## src/rtl/regs_arbiter_if.sv

```systemverilog
// Bundle of both requester ports and the register-file access port.
// The arbiter takes the slave view; requesters and the register file take the master view.
interface regs_arbiter_if #(
  parameter int unsigned ADDR_W = 6,
  parameter int unsigned DATA_W = 8
);
  logic              rq0_req;
  logic              rq0_write;
  logic [ADDR_W-1:0] rq0_addr;
  logic [DATA_W-1:0] rq0_wdata;
  logic              rq0_ack;
  logic [DATA_W-1:0] rq0_rdata;

  logic              rq1_req;
  logic              rq1_write;
  logic [ADDR_W-1:0] rq1_addr;
  logic [DATA_W-1:0] rq1_wdata;
  logic              rq1_ack;
  logic [DATA_W-1:0] rq1_rdata;

  logic              read;
  logic              write;
  logic [ADDR_W-1:0] addr;
  logic [DATA_W-1:0] data_write;
  logic [DATA_W-1:0] data_read;

  modport master (
    output rq0_req, rq0_write, rq0_addr, rq0_wdata,
    input  rq0_ack, rq0_rdata,
    output rq1_req, rq1_write, rq1_addr, rq1_wdata,
    input  rq1_ack, rq1_rdata,
    input  read, write, addr, data_write,
    output data_read
  );

  modport slave (
    input  rq0_req, rq0_write, rq0_addr, rq0_wdata,
    output rq0_ack, rq0_rdata,
    input  rq1_req, rq1_write, rq1_addr, rq1_wdata,
    output rq1_ack, rq1_rdata,
    output read, write, addr, data_write,
    input  data_read
  );
endinterface

```

## src/rtl/regs_arbiter.sv

```systemverilog
// Two-requester round-robin arbiter owning the PWM register file's single access port.
// One full transaction at a time: IDLE -> STROBE -> (CAPTURE) -> DONE.
module regs_arbiter #(
  parameter int unsigned ADDR_W = 6,
  parameter int unsigned DATA_W = 8
) (
  input logic           clk,
  input logic           rst_n,
  regs_arbiter_if.slave bus
);

  typedef enum logic [1:0] {StIdle, StStrobe, StCapture, StDone} state_e;

  state_e            r_state;
  logic              r_owner;
  logic              r_last;
  logic              r_dir;
  logic              r_read;
  logic              r_write;
  logic [ADDR_W-1:0] r_addr;
  logic [DATA_W-1:0] r_wdata;
  logic              r_ack0;
  logic              r_ack1;
  logic [DATA_W-1:0] r_rdata0;
  logic [DATA_W-1:0] r_rdata1;

  logic w_any_req;
  logic w_grant1;

  // Requester 1 wins when alone, or on contention when requester 0 was served last.
  assign w_any_req = bus.rq0_req | bus.rq1_req;
  assign w_grant1  = (bus.rq1_req & ~bus.rq0_req) | (bus.rq1_req & bus.rq0_req & ~r_last);

  always_ff @(posedge clk or negedge rst_n) begin
    if (!rst_n) begin
      r_state  <= StIdle;
      r_owner  <= 1'b0;
      r_last   <= 1'b1;
      r_dir    <= 1'b0;
      r_read   <= 1'b0;
      r_write  <= 1'b0;
      r_addr   <= '0;
      r_wdata  <= '0;
      r_ack0   <= 1'b0;
      r_ack1   <= 1'b0;
      r_rdata0 <= '0;
      r_rdata1 <= '0;
    end else begin
      unique case (r_state)
        StIdle: begin
          if (w_any_req) begin
            r_owner <= w_grant1;
            r_last  <= w_grant1;
            if (w_grant1) begin
              r_dir   <= bus.rq1_write;
              r_read  <= ~bus.rq1_write;
              r_write <= bus.rq1_write;
              r_addr  <= bus.rq1_addr;
              r_wdata <= bus.rq1_wdata;
            end else begin
              r_dir   <= bus.rq0_write;
              r_read  <= ~bus.rq0_write;
              r_write <= bus.rq0_write;
              r_addr  <= bus.rq0_addr;
              r_wdata <= bus.rq0_wdata;
            end
            r_state <= StStrobe;
          end
        end
        StStrobe: begin
          r_read  <= 1'b0;
          r_write <= 1'b0;
          if (r_dir) begin
            r_ack0  <= ~r_owner;
            r_ack1  <= r_owner;
            r_state <= StDone;
          end else begin
            r_state <= StCapture;
          end
        end
        StCapture: begin
          if (r_owner) begin
            r_rdata1 <= bus.data_read;
          end else begin
            r_rdata0 <= bus.data_read;
          end
          r_ack0  <= ~r_owner;
          r_ack1  <= r_owner;
          r_state <= StDone;
        end
        StDone: begin
          r_ack0  <= 1'b0;
          r_ack1  <= 1'b0;
          r_state <= StIdle;
        end
        default: r_state <= StIdle;
      endcase
    end
  end

  assign bus.read       = r_read;
  assign bus.write      = r_write;
  assign bus.addr       = r_addr;
  assign bus.data_write = r_wdata;
  assign bus.rq0_ack    = r_ack0;
  assign bus.rq1_ack    = r_ack1;
  assign bus.rq0_rdata  = r_rdata0;
  assign bus.rq1_rdata  = r_rdata1;

endmodule

```

## src/flat_wrapper.sv

```systemverilog
// flat-port wrapper written by rule: the top's interface ports become plain ports
module regs_arbiter_flat 
#(
  parameter int unsigned ADDR_W = 6,
  parameter int unsigned DATA_W = 8
)
  (clk, rst_n, bus_rq0_req, bus_rq0_write, bus_rq0_addr, bus_rq0_wdata, bus_rq0_ack, bus_rq0_rdata, bus_rq1_req, bus_rq1_write, bus_rq1_addr, bus_rq1_wdata, bus_rq1_ack, bus_rq1_rdata, bus_read, bus_write, bus_addr, bus_data_write, bus_data_read);
  regs_arbiter_if #(.ADDR_W(ADDR_W), .DATA_W(DATA_W)) bus_i ();
  input logic clk;
  input logic rst_n;
  input wire logic [$bits(bus_i.rq0_req)-1:0] bus_rq0_req;
  input wire logic [$bits(bus_i.rq0_write)-1:0] bus_rq0_write;
  input wire logic [$bits(bus_i.rq0_addr)-1:0] bus_rq0_addr;
  input wire logic [$bits(bus_i.rq0_wdata)-1:0] bus_rq0_wdata;
  output wire logic [$bits(bus_i.rq0_ack)-1:0] bus_rq0_ack;
  output wire logic [$bits(bus_i.rq0_rdata)-1:0] bus_rq0_rdata;
  input wire logic [$bits(bus_i.rq1_req)-1:0] bus_rq1_req;
  input wire logic [$bits(bus_i.rq1_write)-1:0] bus_rq1_write;
  input wire logic [$bits(bus_i.rq1_addr)-1:0] bus_rq1_addr;
  input wire logic [$bits(bus_i.rq1_wdata)-1:0] bus_rq1_wdata;
  output wire logic [$bits(bus_i.rq1_ack)-1:0] bus_rq1_ack;
  output wire logic [$bits(bus_i.rq1_rdata)-1:0] bus_rq1_rdata;
  output wire logic [$bits(bus_i.read)-1:0] bus_read;
  output wire logic [$bits(bus_i.write)-1:0] bus_write;
  output wire logic [$bits(bus_i.addr)-1:0] bus_addr;
  output wire logic [$bits(bus_i.data_write)-1:0] bus_data_write;
  input wire logic [$bits(bus_i.data_read)-1:0] bus_data_read;
  assign bus_i.rq0_req = bus_rq0_req;
  assign bus_i.rq0_write = bus_rq0_write;
  assign bus_i.rq0_addr = bus_rq0_addr;
  assign bus_i.rq0_wdata = bus_rq0_wdata;
  assign bus_rq0_ack = bus_i.rq0_ack;
  assign bus_rq0_rdata = bus_i.rq0_rdata;
  assign bus_i.rq1_req = bus_rq1_req;
  assign bus_i.rq1_write = bus_rq1_write;
  assign bus_i.rq1_addr = bus_rq1_addr;
  assign bus_i.rq1_wdata = bus_rq1_wdata;
  assign bus_rq1_ack = bus_i.rq1_ack;
  assign bus_rq1_rdata = bus_i.rq1_rdata;
  assign bus_read = bus_i.read;
  assign bus_write = bus_i.write;
  assign bus_addr = bus_i.addr;
  assign bus_data_write = bus_i.data_write;
  assign bus_i.data_read = bus_data_read;
  regs_arbiter #(.ADDR_W(ADDR_W), .DATA_W(DATA_W)) u_core (.clk(clk), .rst_n(rst_n), .bus(bus_i));
endmodule
```

## config.mk

```make
export PLATFORM = ihp-sg13g2
export DESIGN_NAME = regs_arbiter_flat
export DESIGN_NICKNAME = d
export VERILOG_FILES = /design/src/rtl/regs_arbiter_if.sv /design/src/rtl/regs_arbiter.sv /design/src/flat_wrapper.sv
export SDC_FILE = /design/constraint.sdc
export NUM_CORES = 1
export LEC_CHECK = 0
export BUFFER_PORTS_ARGS = -buffer_cell sg13g2_buf_4
export CAP_MARGIN = 25
export CORE_ASPECT_RATIO = 1.75
export CORE_MARGIN = 25
export CORE_UTILIZATION = 44
export DETAILED_ROUTE_END_ITERATION = 8
export GPL_ROUTABILITY_DRIVEN = 0
export PLACE_DENSITY_LB_ADDON = 0.08
export SLEW_MARGIN = 20
export SYNTH_ARGS = -nofsm -noshare
export SYNTH_HDL_FRONTEND = slang
export SYNTH_SLANG_ARGS = --single-unit
```

## constraint.sdc

```tcl
create_clock -name clk -period 0.9 [get_ports clk]
set_input_delay 0.09 -clock clk [delete_from_list [all_inputs] [get_ports clk]]
set_output_delay 0.09 -clock clk [all_outputs]
set_load 0.01 [all_outputs]
```

==> run_results.csv, run 1 <==
group,metric,value,unit
worst_setup_path,cp_top_family,"buffers and inverters",
global_route,grt_pass1_vias,1498,
worst_setup_path,crit_type,"flip-flop to flip-flop",
synthesis,yosysWarnings,1,
global_route,grt_pass1_wl,11.48,mm
worst_setup_path,reg2reg_from,"u_core.r_state[1]$_DFFE_PN0P_",
worst_setup_path,critPathLaunchType,"flip-flop",
finish,drive_gt1_share,42.04,%
power,power_density,1605,nW/um^2
cts,cts.clk_slew.worst_paths,40,ps
cts,clock_latency,220,ps
cts,h-tree-depth,3,
placed_design,dpl.hpwl,6.453,mm
global_route,grt_usage,6.090,%
finish,antennaDiodeCount,0,
worst_hold_path,min_path_type,"input pin to flip-flop",
worst_setup_path,r2r_slack,30,ps
synthesis,yosysTopAreaCell,"dfrbpq_1",
synthesis,synth_area,3179,sq um
finish,stdcell_area,4447,sq um
power,ir_drop,13.69,mV
worst_setup_path,crit_arrival,970,ps
sta,fmax,1154,MHz
worst_setup_path,cp_cell_sequence,"buf_4, inv_8, nor3_2, buf_8, mux2_1",
worst_setup_path,cp.required,1000,ps
sta,setup_violations,0,
sta,period_minus_slack,866.7,ps
sta,clock_skew,1.583,ps
synthesis,ys_ff_latch,39,
sta,fin_crit_sh,96.30,%
cts,cts_root_buffer,"buf_4",
sta,drv_fanout,0,
global_route,overflow,0,
sta,tns,0,ps
worst_setup_path,cp.depth,5,
routing,drt-initial-drc-count,98,
worst_setup_path,rr_endpoint,"u_core.bus.rq0_rdata[6]$_DFFE_PN0P_",
worst_setup_path,end_kind,"flip-flop",
sta,rsz0062_at_grt,"true",
finish,nFillCells,336,
sta,drv_slew,0,
synthesis,syn-num-nets,186,
synthesis,synth_cell_type_count,23,
worst_setup_path,crit_buf_inv,3,
finish,fin_nets,288,
placed_design,placed_area,4275,sq um
global_route,grt_max_degree,9,
worst_hold_path,min_to,"u_core.bus.data_write[7]$_DFFE_PN0P_",
synthesis,synth_top_area_share,60.11,%
routing,drt.antenna.violating_nets,0,
cts,cts.sinks,39,
worst_setup_path,reg2reg_depth,5,
routing,viasPerCell,5.751,
global_route,antenna_found_initial,0,
sta,tightest_slew,212.6,ps
floorplanning,die-area,18560,sq um
worst_hold_path,hold_start,"bus_rq0_wdata[7]",
synthesis,yosysMostFrequentCell,"dfrbpq_1",
routing,drc,0,
worst_setup_path,slowest_delay,210,ps
worst_setup_path,crit_slowest_cell,"dfrbpq_1",
floorplanning,core_area,6946,sq um
floorplanning,die_w,114.3,microns
floorplanning,num_rows,29,
synthesis,yosys-top-cells-count,"dfrbpq_1 (39), mux2_1 (18), o21ai_1 (18)",
synthesis,synth_cells,144,
worst_setup_path,cp_max_fo,8,
floorplanning,floorplan.initialDensity,45.77,%
cts,clockBufferDepth,2,
routing,dr_total_vias,1409,
synthesis,synthTopCellsByArea,"dfrbpq_1 (60%), mux2_1 (10%), a22oi_1 (5.8%), o21ai_1 (5.1%), buf_8 (3.0%)",
synthesis,syn_avg_cell_area,22.08,sq um
routing,drt-total-wl,7.669,mm
cts,hold_buffers,0,
floorplanning,pin_count,76,
placed_design,dpl_worst_slack,12.95,ps
synthesis,synth_ff_type,"dfrbpq_1",
placed_design,place.port_buffers,75,
cts,cts_buffers,9,
power,p_total,0.007137,W
sta,hold_viol,0,
synthesis,ys_seq_area_share,60.11,%
power,power.leakage,195.6,nW
run_status,status,"completed",
routing,wl_per_cell,31.30,microns
sta,relSlewSlack,91.52,%
cts,cts_tree,"done",
routing,dr.pass1.iters,4,
finish,syn_to_final_growth,39.90,%
job,maxCapViolCount,0,
sta,setup_ws,33.33,ps
floorplanning,nWellTaps,0,
worst_hold_path,worstHoldPathCells,3,
floorplanning,die_h,162.4,microns
finish,final_core_util,64.03,%
-- cell families after synthesis --
| group | share of synthesized area [%] |
|---|---|
| flip-flops | 60.11 |
| multiplexers | 10.28 |
| XOR/XNOR | 0.4567 |
| buffers and inverters | 9.934 |
| AND/OR/NAND/NOR | 6.109 |
| AO/OA/AOI/OAI | 13.11 |
-- placed cells by master, fill, tap and decap left out, types with 2 or more instances in the layout --
cell	count
a22oi_1	17
nor2b_1	3
buf_8	3
buf_1	12
mux2_1	18
and3_2	2
a21o_1	4
a21oi_1	2
o21ai_1	18
dfrbpq_1	38
buf_2	7
nand2_1	5
nand2b_1	4
inv_1	16
buf_4	86
-- metrics by stage --
stage / hold WS (ps) / std cells
4_1_cts: 51.64 / 242
6_report: 63.48 / 245
3_3_place_gp: 284.1 / 232
3_5_place_dp: 290.5 / 232
2_1_floorplan: 187.0 / 144
5_1_grt: 42.36 / 245
-- layout make-up --
class | count | area (sq um) | share of cell area [%]
clock buffer | 9 | 130.6 | 2.938
clock inverter | 1 | 5.443 | 0.1224
inverter | 17 | 107.1 | 2.407
multi-input combinational | 80 | 952.6 | 21.42
sequential | 39 | 1912 | 43.00
timing repair buffer | 99 | 1339 | 30.11
-- what timing repair did --
item / CTS / global route
setup endpoints to repair: 0 / 15
setup buffers: 0 / 3
resized for setup: 0 / 8
-- routing by layer --
metal	track usage (%)	wire length, microns	vias to the layer above
Metal1	-	-	739
Metal2	16.67	4489	626
Metal3	8.534	2955	44
Metal4	0	224	0
Metal5	0	0	-
-- sequential cells by signal, indices dropped and copies added (netlist names) --
signal	flops
u_core.bus.data_write	8
u_core.bus.rq0_rdata	8
u_core.bus.rq1_rdata	8
u_core.bus.addr	6
u_core.r_state	2
u_core.bus.read	1
u_core.bus.rq0_ack	1
u_core.bus.rq1_ack	1
u_core.bus.write	1
u_core.r_dir	1
u_core.r_last	1
u_core.r_owner	1
-- tightest hold or removal path, stage by stage --
cell	delay [ps]
buf_4	60
a22oi_1	60
o21ai_1	50
-- how the worst max path moves through the flow --
stage	endpoint	slack, ps	start
after floorplan	u_core.bus.rq0_rdata[0]$_DFFE_PN0P_	0.6	u_core.r_state[1]$_DFFE_PN0P_
after global placement	u_core.bus.addr[2]$_DFFE_PN0P_	50	u_core.r_state[0]$_DFFE_PN0P_
after detailed placement	u_core.bus.addr[2]$_DFFE_PN0P_	10	u_core.r_state[0]$_DFFE_PN0P_
after CTS	u_core.bus.data_write[1]$_DFFE_PN0P_	1	u_core.r_state[0]$_DFFE_PN0P_
after global routing	u_core.bus.addr[2]$_DFFE_PN0P_	-10	u_core.r_state[0]$_DFFE_PN0P_
final	u_core.bus.rq0_rdata[6]$_DFFE_PN0P_	30	u_core.r_state[1]$_DFFE_PN0P_
-- power breakdown --
| group | internal, W | switching [W] | total, W |
|---|---|---|---|
| clock network | 0.000369 | 0.000367 | 0.000736 |
| registers | 0.00352 | 0.000350 | 0.00387 |
| logic | 0.00151 | 0.00102 | 0.00253 |
No activity file was read; power rests on OpenSTA's default activity.
==> run 2: changes to the inputs <==
CELL_PAD_IN_SITES_DETAIL_PLACEMENT = 2   (was default)
CELL_PAD_IN_SITES_GLOBAL_PLACEMENT = 2   (was default)
CORE_UTILIZATION = 25   (was 44)
==> run 2 against run 1 <==
  * First-iteration DRC count shrank 45%
  * Die area rose by 45%
  * Critical path type unchanged
  * Via count decreased by 3.2%
  * Sequential power about the same
  * Clock skew is 1.9 ps higher
==> run_results.csv, run 2 (synthesis results as in run 1) <==
group,metric,value,unit
worst_setup_path,crit_arrival,910,ps
routing,routed-wl-metal4,8,microns
floorplanning,core_area,12450,sq um
worst_setup_path,crit_slowest_cell,"dfrbpq_2",
global_route,grt_pass1_wl,12.76,mm
routing,drt.antenna.violating_nets,0,
cts,hold_buffers,0,
sta,hold_viol,0,
global_route,grt_max_degree,9,
floorplanning,die_h,199.2,microns
routing,wl_metal2,5.409,mm
routing,dr_total_vias,1364,
floorplanning,die_w,135.2,microns
worst_setup_path,crit_type,"flip-flop to flip-flop",
sta,setup_violations,0,
sta,fmax,1165,MHz
routing,drc,0,
global_route,grt_usage,4.586,%
floorplanning,num_rows,39,
power,p_sw,0.001887,W
finish,fin_nets,289,
floorplanning,nWellTaps,0,
global_route,antenna_found_initial,0,
worst_setup_path,r2r_slack,40,ps
power,p_comb_share,34.5,%
routing,drt-initial-drc-count,54,
power,power_density,1679,nW/um^2
sta,hold_ws,117.9,ps
routing,viasPerCell,5.545,
finish,antennaDiodeCount,0,
job,maxCapViolCount,0,
floorplanning,pin_count,76,
floorplanning,floorplan.initialDensity,25.52,%
worst_setup_path,slowest_delay,210,ps
cts,clockBufferDepth,2,
global_route,grt_pass1_vias,1535,
cts,cts_tree,"done",
cts,h-tree-depth,3,
worst_setup_path,critPathLaunchType,"flip-flop",
routing,top_layer,"Metal4",
floorplanning,die-area,26940,sq um
worst_setup_path,end_kind,"flip-flop",
routing,wl_per_cell,35.93,microns
worst_setup_path,cp_max_fo,8,
power,pwr-share-clk,15.4,%
cts,cts_buffers,9,
run_status,status,"completed",
finish,final_common_cell,"buf_4",
placed_design,place.port_buffers,75,
routing,wl_metal3,3.421,mm
global_route,overflow,0,
finish,final_cells,246,
power,p_total,0.007765,W
worst_hold_path,min_path_type,"input pin to flip-flop",
worst_setup_path,cp.required,950,ps
cts,cts.sinks,39,
finish,drive_gt1_share,42.68,%
routing,drt-total-wl,8.839,mm
sta,drv_slew,0,
sta,clock_skew,3.435,ps
placed_design,dpl_worst_slack,-51.64,ps
sta,tns,0,ps
cts,cts.clk_slew.worst_paths,30,ps
worst_setup_path,crit_top_cell,"buf_8",
worst_setup_path,crit_buf_inv,3,
finish,syn_to_final_growth,45.49,%
power,seq_power_share,50.1,%
sta,tightest_slew,223.5,ps
sta,setup_ws,41.38,ps
finish,nFillCells,837,
sta,relSlewSlack,91.08,%
cts,clock_latency,170,ps
placed_design,dpl.hpwl,7.266,mm
sta,drv_fanout,0,
power,internal-power,0.005877,W
worst_setup_path,cp_cell_sequence,"buf_8, inv_8, nor3_2, buf_8, mux2_1",
power,power.leakage,519.9,nW
sta,fin_crit_sh,95.40,%
power,swShare,24.30,%
power,ir_drop,11.35,mV
sta,period_minus_slack,858.6,ps
cts,cts_root_buffer,"buf_8",
placed_design,placed_cells,232,
finish,most-common-layout-cells,"buf_4 (76), dfrbpq_1 (37), mux2_1 (18), o21ai_1 (18), buf_8 (18)",
worst_setup_path,cp_top_family,"buffers and inverters",
routing,dr.pass1.iters,4,
## run 2: cell types whose count changed in the layout (fill, tap and decap cells not counted), sizes merged
cell	previous run	this run
buf	108	109
## run 2: final timing paths
| kind | startpoint | to | depth (start not counted) |
|---|---|---|---|
| worst max-delay path | u_core.r_state[1]$_DFFE_PN0P_ | u_core.bus.rq0_rdata[5]$_DFFE_PN0P_ | 5 |
| worst min-delay path | bus_data_read[2] | u_core.bus.rq0_rdata[2]$_DFFE_PN0P_ | 2 |
| worst max register to register | u_core.r_state[1]$_DFFE_PN0P_ | u_core.bus.rq0_rdata[5]$_DFFE_PN0P_ | 5 |
| worst min register to register | u_core.bus.addr[3]$_DFFE_PN0P_ | u_core.bus.addr[3]$_DFFE_PN0P_ | 2 |
| max in group asynchronous | rst_n | u_core.bus.rq1_rdata[2]$_DFFE_PN0P_ | 2 |
| min in group asynchronous | rst_n | u_core.bus.addr[3]$_DFFE_PN0P_ | 1 |
## run 2: cell type report
class                      count  area (sq um)  area share [%]
sequential                    39          1914           41.39
clock inverter                 1         5.443          0.1177
inverter                      17         110.7           2.393
clock buffer                   9         212.3           4.590
timing repair buffer         100          1430           30.91
multi-input combinational     80         952.6           20.60
## run 2: power by group through the flow
stage	Sequential (W)	Clock, W	Combinational (W)
6_report	0.00389	0.00119	0.00268
5_1_grt	0.00397	0.00130	0.00293
4_1_cts	0.00393	0.00124	0.00261
3_5_place_dp	0.00393	0	0.00257
3_3_place_gp	0.00389	0	0.00250
2_1_floorplan	0.00394	0	0.00121
## run 2: through the flow
step	util [%]	area, sq um
final	37.14	4625
after global routing	37.14	4625
after CTS	36.41	4534
after detailed placement	34.48	4295
after global placement	34.48	4295
after floorplan	-	3179
## run 2: timing repair
item / in CTS / in global routing
setup buffers: 0 / 4
hold endpoints to repair: 0 / 0
pin swaps: 1 / 3
endpoints found under the setup margin: 22 / 19
resized for setup: 4 / 9
## run 2: worst register-to-register path: cells and delay by family, from the launching register on
kind | cells | stage delay (ps)
mux | 1 | 170
buf+inv | 3 | 250
simple gates | 1 | 120
flops | 1 | 210
## run 2: metal layers
layer	vias up	GRT usage, %
Metal5	-	0
Metal4	0	0
Metal3	3	6.450
Metal2	619	12.55
Metal1	742	-
==> run 3: changes to the inputs <==
REMOVE_ABC_BUFFERS = 1   (was default)
==> run 3 against run 2 <==
  * Cell count fell by 1.6%
  * Total power decreased by 0.29%
  * Count of clock-buffer cells in the layout is the same
  * Sequential power is essentially flat
  * Register-to-register slack is essentially flat
  * Clock skew rose by 0.75 ps
==> run_results.csv, run 3 (synthesis results as in run 1) <==
group,metric,value,unit
worst_setup_path,reg2reg_depth,5,
sta,drv_fanout,0,
cts,cts_buffers,9,
routing,dr_total_vias,1355,
run_status,status,"completed",
routing,viasPerCell,5.599,
global_route,grt_usage,4.798,%
worst_setup_path,critPathLaunchType,"flip-flop",
finish,nFillCells,832,
routing,dr.pass1.iters,2,
routing,wl_per_cell,37.35,microns
finish,drive_gt1_share,44.63,%
worst_setup_path,cp_max_fo,8,
floorplanning,num_rows,39,
sta,setup_violations,0,
worst_hold_path,min_to,"u_core.bus.rq1_rdata[0]$_DFFE_PN0P_",
cts,clockBufferDepth,2,
global_route,grt_pass1_vias,1590,
worst_hold_path,worstHoldPathCells,2,
cts,cts.clk_slew.worst_paths,30,ps
cts,cts_tree,"done",
sta,tns,0,ps
finish,final_common_cell,"buf_4",
worst_setup_path,r2r_slack,40,ps
job,maxCapViolCount,0,
placed_design,placed_area,4291,sq um
finish,fin_nets,285,
floorplanning,core_area,12450,sq um
routing,drc,0,
cts,cts.sinks,39,
worst_setup_path,crit_type,"flip-flop to flip-flop",
floorplanning,pin_count,76,
cts,cts_root_buffer,"buf_8",
finish,syn_to_final_growth,44.52,%
finish,antennaDiodeCount,0,
floorplanning,floorplan.initialDensity,25.52,%
power,ir_drop,14.54,mV
power,power.leakage,523.9,nW
placed_design,place.port_buffers,75,
sta,fmax,1169,MHz
worst_setup_path,rr_endpoint,"u_core.bus.rq0_rdata[7]$_DFFE_PN0P_",
cts,h-tree-depth,3,
routing,drt-initial-drc-count,45,
sta,tightest_slew,242.3,ps
power,power_density,1685,nW/um^2
routing,drt-total-wl,9.039,mm
global_route,grt_pass1_wl,13.14,mm
floorplanning,die_h,199.2,microns
sta,rsz0062_at_grt,"true",
sta,hold_viol,0,
finish,most-common-layout-cells,"buf_4 (76), dfrbpq_1 (36), mux2_1 (18), o21ai_1 (18)",
sta,setup_ws,44.70,ps
global_route,antenna_found_initial,0,
worst_hold_path,hold_start,"bus_data_read[0]",
cts,hold_buffers,0,
placed_design,dpl.hpwl,7.551,mm
sta,period_minus_slack,855.3,ps
cts,clock_latency,170,ps
worst_hold_path,min_path_type,"input pin to flip-flop",
global_route,overflow,0,
global_route,grt_max_degree,9,
sta,drv_slew,0,
worst_setup_path,reg2reg_from,"u_core.r_state[1]$_DFFE_PN0P_",
routing,drt.antenna.violating_nets,0,
finish,stdcell_area,4594,sq um
worst_setup_path,cp.required,950,ps
worst_setup_path,startpoint,"u_core.r_state[1]$_DFFE_PN0P_",
sta,clock_skew,4.180,ps
floorplanning,nWellTaps,0,
floorplanning,die-area,26940,sq um
floorplanning,die_w,135.2,microns
placed_design,dpl_worst_slack,-67.25,ps
sta,relSlewSlack,90.34,%
sta,fin_crit_sh,95.03,%
worst_setup_path,crit_arrival,900,ps
worst_setup_path,end_kind,"flip-flop",
## run 3: final cells by class
cell class                      instances  area (sq um)  share of cell area, %
Clock buffer                            9         212.3                  4.621
Sequential cell                        39          1916                  41.71
Clock inverter                          1         5.443                 0.1185
Timing Repair Buffer                   96          1386                  30.17
Multi-Input combinational cell         80         963.4                  20.97
Inverter                               17         110.7                  2.409
## run 3: power breakdown
part / total (W) / switching, W / internal (W)
combinational: 0.00266 / 0.00108 / 0.00158
clock: 0.00119 / 0.000456 / 0.000736
sequential: 0.00389 / 0.000360 / 0.00353
total: 0.00774 / 0.00190 / 0.00585
## run 3: metal layers
metal | vias to the layer above | share of wire (%) | global-route usage, % | routed length (microns)
Metal2 | 618 | 57 | 12.28 | 5160
Metal1 | 733 | - | - | -
Metal5 | - | 0 | 0 | 0
Metal3 | 4 | 43 | 7.417 | 3860
Metal4 | 0 | 0.20 | 0 | 18
## run 3: worst max-delay path by stage
stage                                                      end  slack, ps  cells past startpoint
after floorplan            u_core.bus.rq1_rdata[0]$_DFFE_PN0P_        -70                      2
after global placement          u_core.bus.addr[4]$_DFFE_PN0P_         20                      5
after detailed placement  u_core.bus.data_write[1]$_DFFE_PN0P_        -70                      5
after CTS                 u_core.bus.data_write[1]$_DFFE_PN0P_        0.8                      5
after global routing      u_core.bus.data_write[1]$_DFFE_PN0P_       -0.6                      5
final                      u_core.bus.rq0_rdata[7]$_DFFE_PN0P_         40                      5
## run 3: through the flow
stage                     cells  util [%]  hold slack, ps  total power [W]
after global placement      229     34.46           282.0         0.006377
after CTS                   241     36.58           103.4         0.007839
after detailed placement    229     34.46           292.1         0.006535
after floorplan             136         -           187.0         0.004879
final                       242     36.89           117.6         0.007743
after global routing        242     36.89           101.2         0.008167
## run 3: worst max-delay path, stage by stage, from the launching register on
cell	delay, ps
dfrbpq_2	200
buf_8	90
inv_8	30
nor3_2	120
buf_8	120
mux2_1	170
## run 3: timing repair
| action | CTS | global route |
|---|---|---|
| resized for setup | 6 | 4 |
| setup buffers | 2 | 1 |
| endpoints found under the setup margin | 19 | 13 |
| pin swaps | 3 | 2 |
